**config.mk**
```make
export PLATFORM = ihp-sg13g2
export DESIGN_NAME = fifo_rd_sched
export DESIGN_NICKNAME = d
export VERILOG_FILES = /design/src/rtl/fifo_rd_sched.sv
export SDC_FILE = /design/constraint.sdc
export NUM_CORES = 1
export LEC_CHECK = 0
export ABC_AREA = 1
export BUFFER_PORTS_ARGS = -buffer_cell sg13g2_buf_2
export CAP_MARGIN = 20
export CELL_PAD_IN_SITES_DETAIL_PLACEMENT = 2
export CELL_PAD_IN_SITES_GLOBAL_PLACEMENT = 2
export CORE_MARGIN = 17
export CORE_UTILIZATION = 32
export DETAILED_ROUTE_END_ITERATION = 16
export GPL_TIMING_DRIVEN = 0
export HOLD_SLACK_MARGIN = 0.08
export PLACE_DENSITY_LB_ADDON = 0.1
export SKIP_LAST_GASP = 1
export SYNTH_ARGS = -nofsm -noshare
export SYNTH_HDL_FRONTEND = slang
export SYNTH_SLANG_ARGS = --single-unit
```
**constraint.sdc**
```tcl
create_clock -name rd_clk -period 1.2 [get_ports rd_clk]
set_clock_uncertainty 0.2 [all_clocks]
set_input_delay 0.24 -clock rd_clk [delete_from_list [all_inputs] [get_ports rd_clk]]
set_output_delay 0.24 -clock rd_clk [all_outputs]
set_load 0.01 [all_outputs]
```
**src/rtl/fifo_rd_sched.sv**
```systemverilog
// Read-side burst scheduler: round-robin grant between two requesters,
// streams granted burst words out of a FIFO one word per non-empty cycle.
module fifo_rd_sched #(
  parameter int DATA_W = 8,
  parameter int LEN_W  = 3
) (
  input  logic              rd_clk,
  input  logic              rd_rst,
  input  logic              empty,
  input  logic [DATA_W-1:0] rd_data,
  input  logic [1:0]        req,
  input  logic [LEN_W-1:0]  burst_len0,
  input  logic [LEN_W-1:0]  burst_len1,
  output logic              rd_inc,
  output logic [1:0]        gnt,
  output logic [DATA_W-1:0] out_data,
  output logic [1:0]        out_valid,
  output logic [1:0]        done,
  output logic              busy
);

  typedef enum logic [1:0] {
    IDLE,
    XFER,
    DONE
  } state_t;

  state_t           state;
  logic [LEN_W:0]   cnt;
  logic             last;
  logic             live;
  logic             win1;
  logic [LEN_W-1:0] win_len;
  logic [LEN_W:0]   load_cnt;

  assign live   = |(req & gnt);
  assign rd_inc = (state == XFER) & ~empty & live;
  assign busy   = (state != IDLE);

  // requester 1 wins alone, or on a tie when requester 0 was served last
  assign win1     = req[1] & (~req[0] | ~last);
  assign win_len  = win1 ? burst_len1 : burst_len0;
  assign load_cnt = {(win_len == '0), win_len};

  always_ff @(posedge rd_clk or negedge rd_rst) begin
    if (!rd_rst) begin
      state     <= IDLE;
      gnt       <= '0;
      out_valid <= '0;
      out_data  <= '0;
      done      <= '0;
      cnt       <= '0;
      last      <= 1'b1;
    end else begin
      out_valid <= rd_inc ? gnt : 2'b00;
      if (rd_inc) out_data <= rd_data;
      done <= '0;
      unique case (state)
        IDLE: begin
          if (|req) begin
            gnt   <= win1 ? 2'b10 : 2'b01;
            cnt   <= load_cnt;
            state <= XFER;
          end
        end
        XFER: begin
          if (!live) begin
            state <= IDLE;
            gnt   <= '0;
            last  <= gnt[1];
          end else if (rd_inc) begin
            cnt <= cnt - 1'b1;
            if (cnt == {{LEN_W{1'b0}}, 1'b1}) begin
              state <= DONE;
              gnt   <= '0;
              done  <= gnt;
            end
          end
        end
        DONE: begin
          last  <= done[1];
          state <= IDLE;
        end
        default: state <= IDLE;
      endcase
    end
  end

endmodule
```
# Word-level counts from Yosys, hierarchy flattened
# Index checks and enable logic that the tools add are counted.
dict set report totals {
  ff_bits 21
  in_bits 19
  output_inout_bits 16
  elab_cells 59
}
dict set report op_classes {
  n_addsub 1
  eq_ne 9
  mux 23
  bitwise 8
  n_reduce_logical 11
}
# operator count
set ops {}
lappend ops {{$mux W2} 14}
lappend ops {{$mux W4} 3}
lappend ops {{$ne A2 B2 Y1 const B} 4}
lappend ops {{$pmux W2 S2} 2}
lappend ops {{$pmux W4 S2} 1}
lappend ops {{$reduce_and A4 Y1} 2}
lappend ops {{$reduce_bool A2 Y1} 3}
lappend ops {{$eq A4 B1 Y1 const B} 1}
lappend ops {{$reduce_or A2 Y1} 2}
lappend ops {{$sub A4 B1 Y4 const B} 1}
lappend ops {{$and A1 B1 Y1} 3}
lappend ops {{$logic_not A3 Y1} 1}
lappend ops {{$mux W3} 1}
lappend ops {{$ne A3 B2 Y1 const B} 1}
lappend ops {{$ne A3 B3 Y1 const B} 1}
lappend ops {{$not A1 Y1} 3}
lappend ops {{$reduce_and A3 Y1} 1}
lappend ops {{$and A2 B2 Y2} 1}
lappend ops {{$eq A2 B1 Y1 const B} 1}
lappend ops {{$eq A2 B2 Y1 const B} 1}
lappend ops {{$logic_not A2 Y1} 1}
lappend ops {{$pmux W1 S2} 1}
lappend ops {{$reduce_and A2 Y1} 1}
lappend ops {{$mux W1} 1}
lappend ops {{$or A1 B1 Y1} 1}

# Depth between registers and ports, before layout
# Gate-level depths: netlist of the first run.
dict set report logic_depth {
  ltp_word 7
  mapped_depth 10
  mapped_depth_nobuf 10
}

# Worst setup path after synthesis of the first run
# No wires, ideal clock.
dict set report synth_path {
  kind {reg-to-reg}
  from {reg gnt[1]}
  to {reg out_data[0]}
  setup_time_ns 0.122
  arrival_time_ns 0.816
  required_ns 0.878
  setup_slack_ns 0.063
  stages_incl_launch_ff 7
  path_buffers 1
  synth_period_minus_slack_ns 1.137
  path_cell_list {dfrbpq_1 -> inv_4 -> o21ai_1 -> nand2_2 -> nor2_2 -> buf_8 -> mux2_1}
}
dict set report synth_via {
  elab_chain_cells 3
}
# element line_no
set synth_lines {}
lappend synth_lines {{from (decl)} 15} ;# output logic [1:0] gnt,
lappend synth_lines {{from (signal assigned)} 61} ;# gnt <= win1 ? 2'b10 : 2'b01;
lappend synth_lines {{$and A2 B2 Y2} 36} ;# assign live = |(req & gnt);
lappend synth_lines {{$reduce_or A2 Y1} 36}
lappend synth_lines {{$and A1 B1 Y1} 37} ;# assign rd_inc = (state == XFER) & ~empty & live;
lappend synth_lines {{named net rd_inc} 14} ;# output logic rd_inc,
lappend synth_lines {{to (signal assigned)} 56} ;# if (rd_inc) out_data <= rd_data;
lappend synth_lines {{to (decl)} 16} ;# output logic [DATA_W-1:0] out_data,
# The timed path passes the listed nets, and every way through them passes these cells.
# A chain may end at the register's enable or synchronous reset.

# Final worst setup path of the first run
dict set report layout_path {
  from {reg gnt[1]}
  to {out rd_inc}
}
dict set report layout_via {
  elab_chain_cells 3
}
# element line_no
set layout_lines {}
lappend layout_lines {{$and A2 B2 Y2} 36}
lappend layout_lines {{$reduce_or A2 Y1} 36}
lappend layout_lines {{$and A1 B1 Y1} 37}
lappend layout_lines {{to (decl)} 14}
# No other way between the ends.

==> summary.md, run 1 <==
| Metric | Value |
|---|---|
| Average cell area after synthesis | `16.30 µm²` |
| Crit-path max FO | `2` |
| Final worst setup slack | `-0.2046 ns` |
| Inst Count DP | `153` |
| Clock buffer count from CTS | `5` |
| Placeable Area | `5447 µm²` |
| Post-route ant nets | `0` |
| CTS tree | `built` |
| Clock sinks | `21` |
| Global placer's final weighted congestion | `0.5064` |
| Layout cell share with drive strength beyond 1 | `30.77%` |
| Nets | `200` |
| Synthesis-stage register bit count | `21` |
| Final instance count without filler cells | `182` |
| Ranking of synthesized cells by area | `dfrbpq_1 55%, nand2_1 10%, mux2_1 7.7%, a21oi_1 3.9%, inv_1 3.5%` |
| Distinct cells, synth | `20` |
| CP startpoint kind | `flip-flop` |
| Synth area leader | `dfrbpq_1` |
| Critical path class | `reg -> out` |
| Endpoint class of the critical path | `output pin` |
| H-Tree Depth | `2` |
| DRC | `0` |
| Rows | `19` |
| Total grt overflow | `0` |
| Port-buffer cells | `34` |
| Clk root buf | `buf_4` |
| Final wirelength | `4855 µm` |
| 1st-iter DRT viols | `35` |
| Storage cell area | `1032 µm²` |
| Initial antenna violation count | `0` |
| Top cells by count, synth | `27 x nand2_1, 21 x dfrbpq_1, 12 x inv_1, 9 x nor2_1` |
| Largest net degree at the start of global routing | `9` |
| Via count | `962` |
| Max rail drop VDD | `0.006269 V` |
| First-pass GRT wire length | `7351 µm` |
| Vias in the first global route | `1074` |
| Clock latency at the later pin of the worst-skew pair | `0.19 ns` |
| Max-cap violations | `0` |
| Worst EP required | `0.76 ns` |
| Die Area | `12220 µm²` |
| Filler Cells Inserted | `352` |
| Slew HR | `90.16%` |
| Dpl hpwl | `3530 µm` |
| Num ports | `35` |
| RSZ-0062 raised after global routing | `yes` |
| Tot Pwr | `0.002662 W` |
| Fin crit period | `1.405 ns` |
| Synth Cell Area | `1874 µm²` |
| Max-fanout violation count | `0` |
| Pwr dens | `1003 nW/µm²` |
| Yosys warning count | `1` |
| DR vias/cell | `5.286` |
| Final setup fails | `13` |
| DR pass1 iterations | `4` |
| Clk slew on worst S/H paths | `0.05 ns` |
| Clock tree buffer depth | `2` |
| Fin crit share | `117.1%` |
| Run status | `finished with violations` |
| Gate count of the mapped netlist | `115` |
| Die H | `110.5 µm` |
| Total track usage | `5.715%` |
| Pre-CTS WS | `-0.4371 ns` |
| Pleak | `189.7 nW` |
| Final slew viol count | `0` |
| Final Hold Viols | `0` |
| Count leader, synth | `nand2_1` |
| Sequential element share of the synthesized area | `54.89%` |
| Initial Utilization | `34.41%` |
| Yosys top cell area share | `54.89%` |
| Max Freq | `711.9 MHz` |
| Antenna Cells | `0` |
| Die Wd | `110.5 µm` |
| Layout area overhead | `41.63%` |
| Tap cells | `0` |
| Avg WL per Cell | `26.68 µm` |
| Failing checks | `negative setup slack` |
| Worst Hold Class | `reg -> reg` |
| Worst-Margin Slew | `0.2468 ns` |
| Area of the multi-input gates | `723.9 µm²` |
| Net Count, Synth | `134` |
| Critical path data arrival time | `0.96 ns` |
| Top FF cell, synth | `dfrbpq_1` |
## worst max-delay path, stage by stage (launching register included)
cell and delay, ns:
dfrbpq_2 0.21, inv_4 0.03, o21ai_1 0.13, nand2_2 0.08, nor2_2 0.10, buf_8 0.10
buf_16 0.06, buf_8 0.06
## final timing paths
| check | start | to | slack, ns | cells after the start |
|---|---|---|---|---|
| max | gnt[1] | rd_inc | -0.20 | 7 |
| min | cnt[3] | cnt[3] | 0.10 | 2 |
| max reg2reg | gnt[1] | out_data[7] | -0.19 | 9 |
| min reg2reg | cnt[3] | cnt[3] | 0.10 | 2 |
| max in group asynchronous | rd_rst | out_data[1] | 0.23 | 3 |
| min in group asynchronous | rd_rst | state[1] | 0.25 | 2 |
## flip-flops by register name, summed over array words and instances (netlist names)
signal,cells
out_data,8
cnt,4
done,2
gnt,2
out_valid,2
state,2
last,1
## kinds of logic after synthesis
group                  count (synthesis)  share of synthesized area (%)
buffers and inverters                 17                          6.873
AOI/OAI and AO/OA                     14                          6.871
and+or+nand+nor                       55                          23.62
muxes                                  8                          7.745
DFF                                   21                          54.89
## where the power goes
group	total, W	internal [W]	switching, W
clock	0.000324	0.000161	0.000163
sequential	0.00141	0.00130	0.000105
combinational	0.000928	0.000444	0.000484
total	0.00266	0.00191	0.000752
## routing by layer
layer / wire (µm) / vias to the layer above / track usage [%]
Metal5: 0 / - / 0
Metal1: - / 521 / -
Metal3: 1948 / 7 / 8.191
Metal4: 43 / 0 / 0
Metal2: 2864 / 434 / 15.63
## cell usage in the layout (no fill, tap or decap), drive strengths merged, types with 2 or more instances in the layout
master / instances
nor2: 12
nand2: 28
dfrbpq: 21
buf: 56
a21oi: 8
nand2b: 2
nand3: 6
dlygate4sd3: 9
o21ai: 5
nor3: 2
nor2b: 2
inv: 19
mux2: 8
## repair_timing
action | CTS | global route
hold buffers | 9 | 0
endpoints found under the hold margin | 9 | 0
setup buffers | 10 | 3
resized for setup | 11 | 7
pin swaps | 4 | 1
gates cloned | 0 | 0
endpoints found under the setup margin | 15 | 18
## cell type report
type	instances	area share (%)
Buffer	1	0.8886
Clock buffer	5	2.734
Clock inverter	3	0.6152
Inverter	16	4.033
Multi-Input combinational cell	77	27.27
Sequential cell	21	38.89
Timing Repair Buffer	59	25.56
## metrics by stage
step	instance area (µm²)	TNS [ns]	hold slack [ns]	util, %
4_1_cts	2616	-1.655	0.1068	48.03
3_5_place_dp	2212	-4.414	0.09181	40.61
2_1_floorplan	1874	0	0.06899	-
6_report	2654	-1.926	0.1045	48.73
3_3_place_gp	2183	-1.341	0.08475	40.07
5_1_grt	2654	-3.079	0.1358	48.73
(Power assumes the default switching activity.)
==> run 2, diff against run 1 <==
--- a/config.mk
+++ b/config.mk
@@ -10,8 +10,8 @@
 export CAP_MARGIN = 20
 export CELL_PAD_IN_SITES_DETAIL_PLACEMENT = 2
 export CELL_PAD_IN_SITES_GLOBAL_PLACEMENT = 2
-export CORE_MARGIN = 17
 export CORE_UTILIZATION = 32
+export CTS_CLUSTER_SIZE = 7
 export DETAILED_ROUTE_END_ITERATION = 16
 export GPL_TIMING_DRIVEN = 0
 export HOLD_SLACK_MARGIN = 0.08
==> summary.md, run 2 (synthesis gave the netlist of run 1 again) <==
| Metric | Value |
|---|---|
| RSZ-0062 raised after global routing | `yes (unchanged)` |
| Die Area | `12440 µm² (was 12220 µm²)` |
| Total grt overflow | `0 (unchanged)` |
| CP startpoint kind | `flip-flop (unchanged)` |
| Final Hold Viols | `0 (unchanged)` |
| Worst Hold Class | `reg -> reg (unchanged)` |
| Vias in the first global route | `1081 (was 1074)` |
| Final setup fails | `14 (was 13)` |
| Critical path's top delay family | `buffers and inverters (unchanged)` |
| Endpoint class of the critical path | `output pin (unchanged)` |
| Rows | `19 (unchanged)` |
| Max rail drop VDD | `0.003828 V (was 0.006269 V)` |
| Total track usage | `5.747% (was 5.715%)` |
| Final slew viol count | `0 (unchanged)` |
| H-Tree Depth | `2 (unchanged)` |
| Max incr delay on CP | `0.21 ns (about the same)` |
| Critical path class | `reg -> out (unchanged)` |
| Storage cell area | `1032 µm² (unchanged)` |
| Final wirelength | `4748 µm (was 4855 µm)` |
| Most used cell, CP | `buf_8 (unchanged)` |
| Tot Pwr | `0.002688 W (was 0.002662 W)` |
| Slew HR | `90.56% (was 90.16%)` |
| Num ports | `35 (unchanged)` |
| Tap cells | `0 (unchanged)` |
| Pre-CTS WS | `-0.4025 ns (was -0.4371 ns)` |
| Max-cap violations | `0 (unchanged)` |
| Largest regs | `out_data (8), cnt (4) (unchanged)` |
| Critical path buffers and inverters | `4 (unchanged)` |
| DRC | `0 (unchanged)` |
| Most frequent cells in the layout | `34 x buf_2, 26 x nand2_1, 19 x dfrbpq_1 (was 33 x buf_2, 26 x nand2_1, 19 x dfrbpq_1)` |
| Via count | `973 (was 962)` |
| Commonest non-fill, non-tap cell in the layout | `buf_2 (unchanged)` |
| Inst Count DP | `154 (was 153)` |
| 1st-iter DRT viols | `38 (was 35)` |
| Fin crit period | `1.394 ns (was 1.405 ns)` |
| Pleak | `187.8 nW (was 189.7 nW)` |
| Placeable Area | `5447 µm² (unchanged)` |
| Filler Cells Inserted | `354 (was 352)` |
| Worst-Margin Slew | `0.2367 ns (was 0.2468 ns)` |
| Global placer's final weighted congestion | `0.5217 (was 0.5064)` |
| DR vias/cell | `5.203 (was 5.286)` |
| Worst EP required | `0.76 ns (about the same)` |
| Clk root buf | `buf_4 (unchanged)` |
| Critical path data arrival time | `0.95 ns (was 0.96 ns)` |
| Die H | `111.5 µm (was 110.5 µm)` |
| Initial Utilization | `34.41% (unchanged)` |
| Die Wd | `111.5 µm (was 110.5 µm)` |
| Slowest stage cell, crit path | `dfrbpq_2 (unchanged)` |
| Clock latency at the later pin of the worst-skew pair | `0.20 ns (was 0.19 ns)` |
| Initial antenna violation count | `0 (unchanged)` |
| Antenna Cells | `0 (unchanged)` |
| Largest net degree at the start of global routing | `9 (unchanged)` |
| Failing checks | `negative setup slack (unchanged)` |
| Dpl hpwl | `3305 µm (was 3530 µm)` |
| Layout cell share with drive strength beyond 1 | `31.02% (was 30.77%)` |
| DR pass1 iterations | `4 (unchanged)` |
| Pwr dens | `1003 nW/µm² (about the same)` |
| Final worst setup slack | `-0.1943 ns (was -0.2046 ns)` |
| Top reg by flops | `out_data (unchanged)` |
| Number of flip-flops in the largest register | `8 (unchanged)` |
| Area of the multi-input gates | `725.8 µm² (was 723.9 µm²)` |
| Clock buffer count from CTS | `5 (unchanged)` |
| Max Freq | `717.2 MHz (was 711.9 MHz)` |
| Run status | `finished with violations (unchanged)` |
| Design Area, Final | `2682 µm² (was 2654 µm²)` |
| Clock sinks | `21 (unchanged)` |
| Clk slew on worst S/H paths | `0.05 ns (about the same)` |
| Final instance count without filler cells | `187 (was 182)` |
| Placed standard-cell area | `2219 µm² (was 2212 µm²)` |
| First-pass GRT wire length | `7581 µm (was 7351 µm)` |
| CP Cell Sequence | `inv_4, o21ai_1, nand2_2, nor2_2, buf_8, buf_16, buf_8 (unchanged)` |
| Post-route ant nets | `0 (unchanged)` |
| Avg WL per Cell | `25.39 µm (was 26.68 µm)` |
| Port-buffer cells | `34 (unchanged)` |
| Nets | `205 (was 200)` |
| Layout area overhead | `43.08% (was 41.63%)` |
| Clock tree buffer depth | `2 (unchanged)` |
| Crit-path max FO | `2 (unchanged)` |
| CTS tree | `built (unchanged)` |
| Fin crit share | `116.2% (was 117.1%)` |
| Max-fanout violation count | `0 (unchanged)` |
-- run 2: metrics by stage --
step	setup TNS (ns)	hold slack [ns]	utilization, %
finish	-1.807	0.1006	49.23
global route	-3.767	0.1219	49.23
detailed placement	-3.824	0.09314	40.74
CTS	-2.226	0.1062	49.80
floorplan	0	0.06899	-
global placement	-0.9691	0.08558	40.07
-- run 2: final timing paths --
| check | from | to | slack (ns) | depth (start not counted) |
|---|---|---|---|---|
| worst max-delay path | gnt[1] | rd_inc | -0.19 | 7 |
| worst min-delay path | cnt[3] | cnt[3] | 0.10 | 2 |
| worst max register to register | gnt[1] | out_data[7] | -0.18 | 9 |
| worst min register to register | cnt[3] | cnt[3] | 0.10 | 2 |
| max in group asynchronous | rd_rst | out_data[1] | 0.34 | 3 |
| min in group asynchronous | rd_rst | state[1] | 0.15 | 2 |
-- run 2: where the power goes --
part / internal, W / switching (W)
sequential: 0.00130 / 0.000106
clock: 0.000161 / 0.000177
combinational: 0.000457 / 0.000484
-- run 2: what timing repair did --
action	4_1_cts	5_1_grt
endpoints found under the hold margin	9	0
endpoints found under the setup margin	13	20
pin swaps	6	7
resized for setup	14	9
hold buffers	9	0
setup buffers	23	6
-- run 2: final cells by class --
type | instances | area share, %
sequential | 21 | 38.50
clock buffer | 5 | 2.706
timing repair buffer | 65 | 27.00
clock inverter | 3 | 0.6089
inverter | 16 | 4.127
multi-input combinational | 77 | 27.06
-- run 2: worst min-delay path, cell delays in order (launching register included) --
cell,delay (ns)
dfrbpq_1,0.18
nand2_1,0.04
nand2_1,0.04
-- run 2: routing by layer --
layer | vias to the layer above | GRT usage [%] | share of wire, % | wire (µm)
Metal1 | 530 | - | - | -
Metal2 | 437 | 15.74 | 57 | 2730
Metal3 | 6 | 8.207 | 42 | 1985
Metal4 | 0 | 0 | 0.67 | 32
Metal5 | - | 0 | 0 | 0
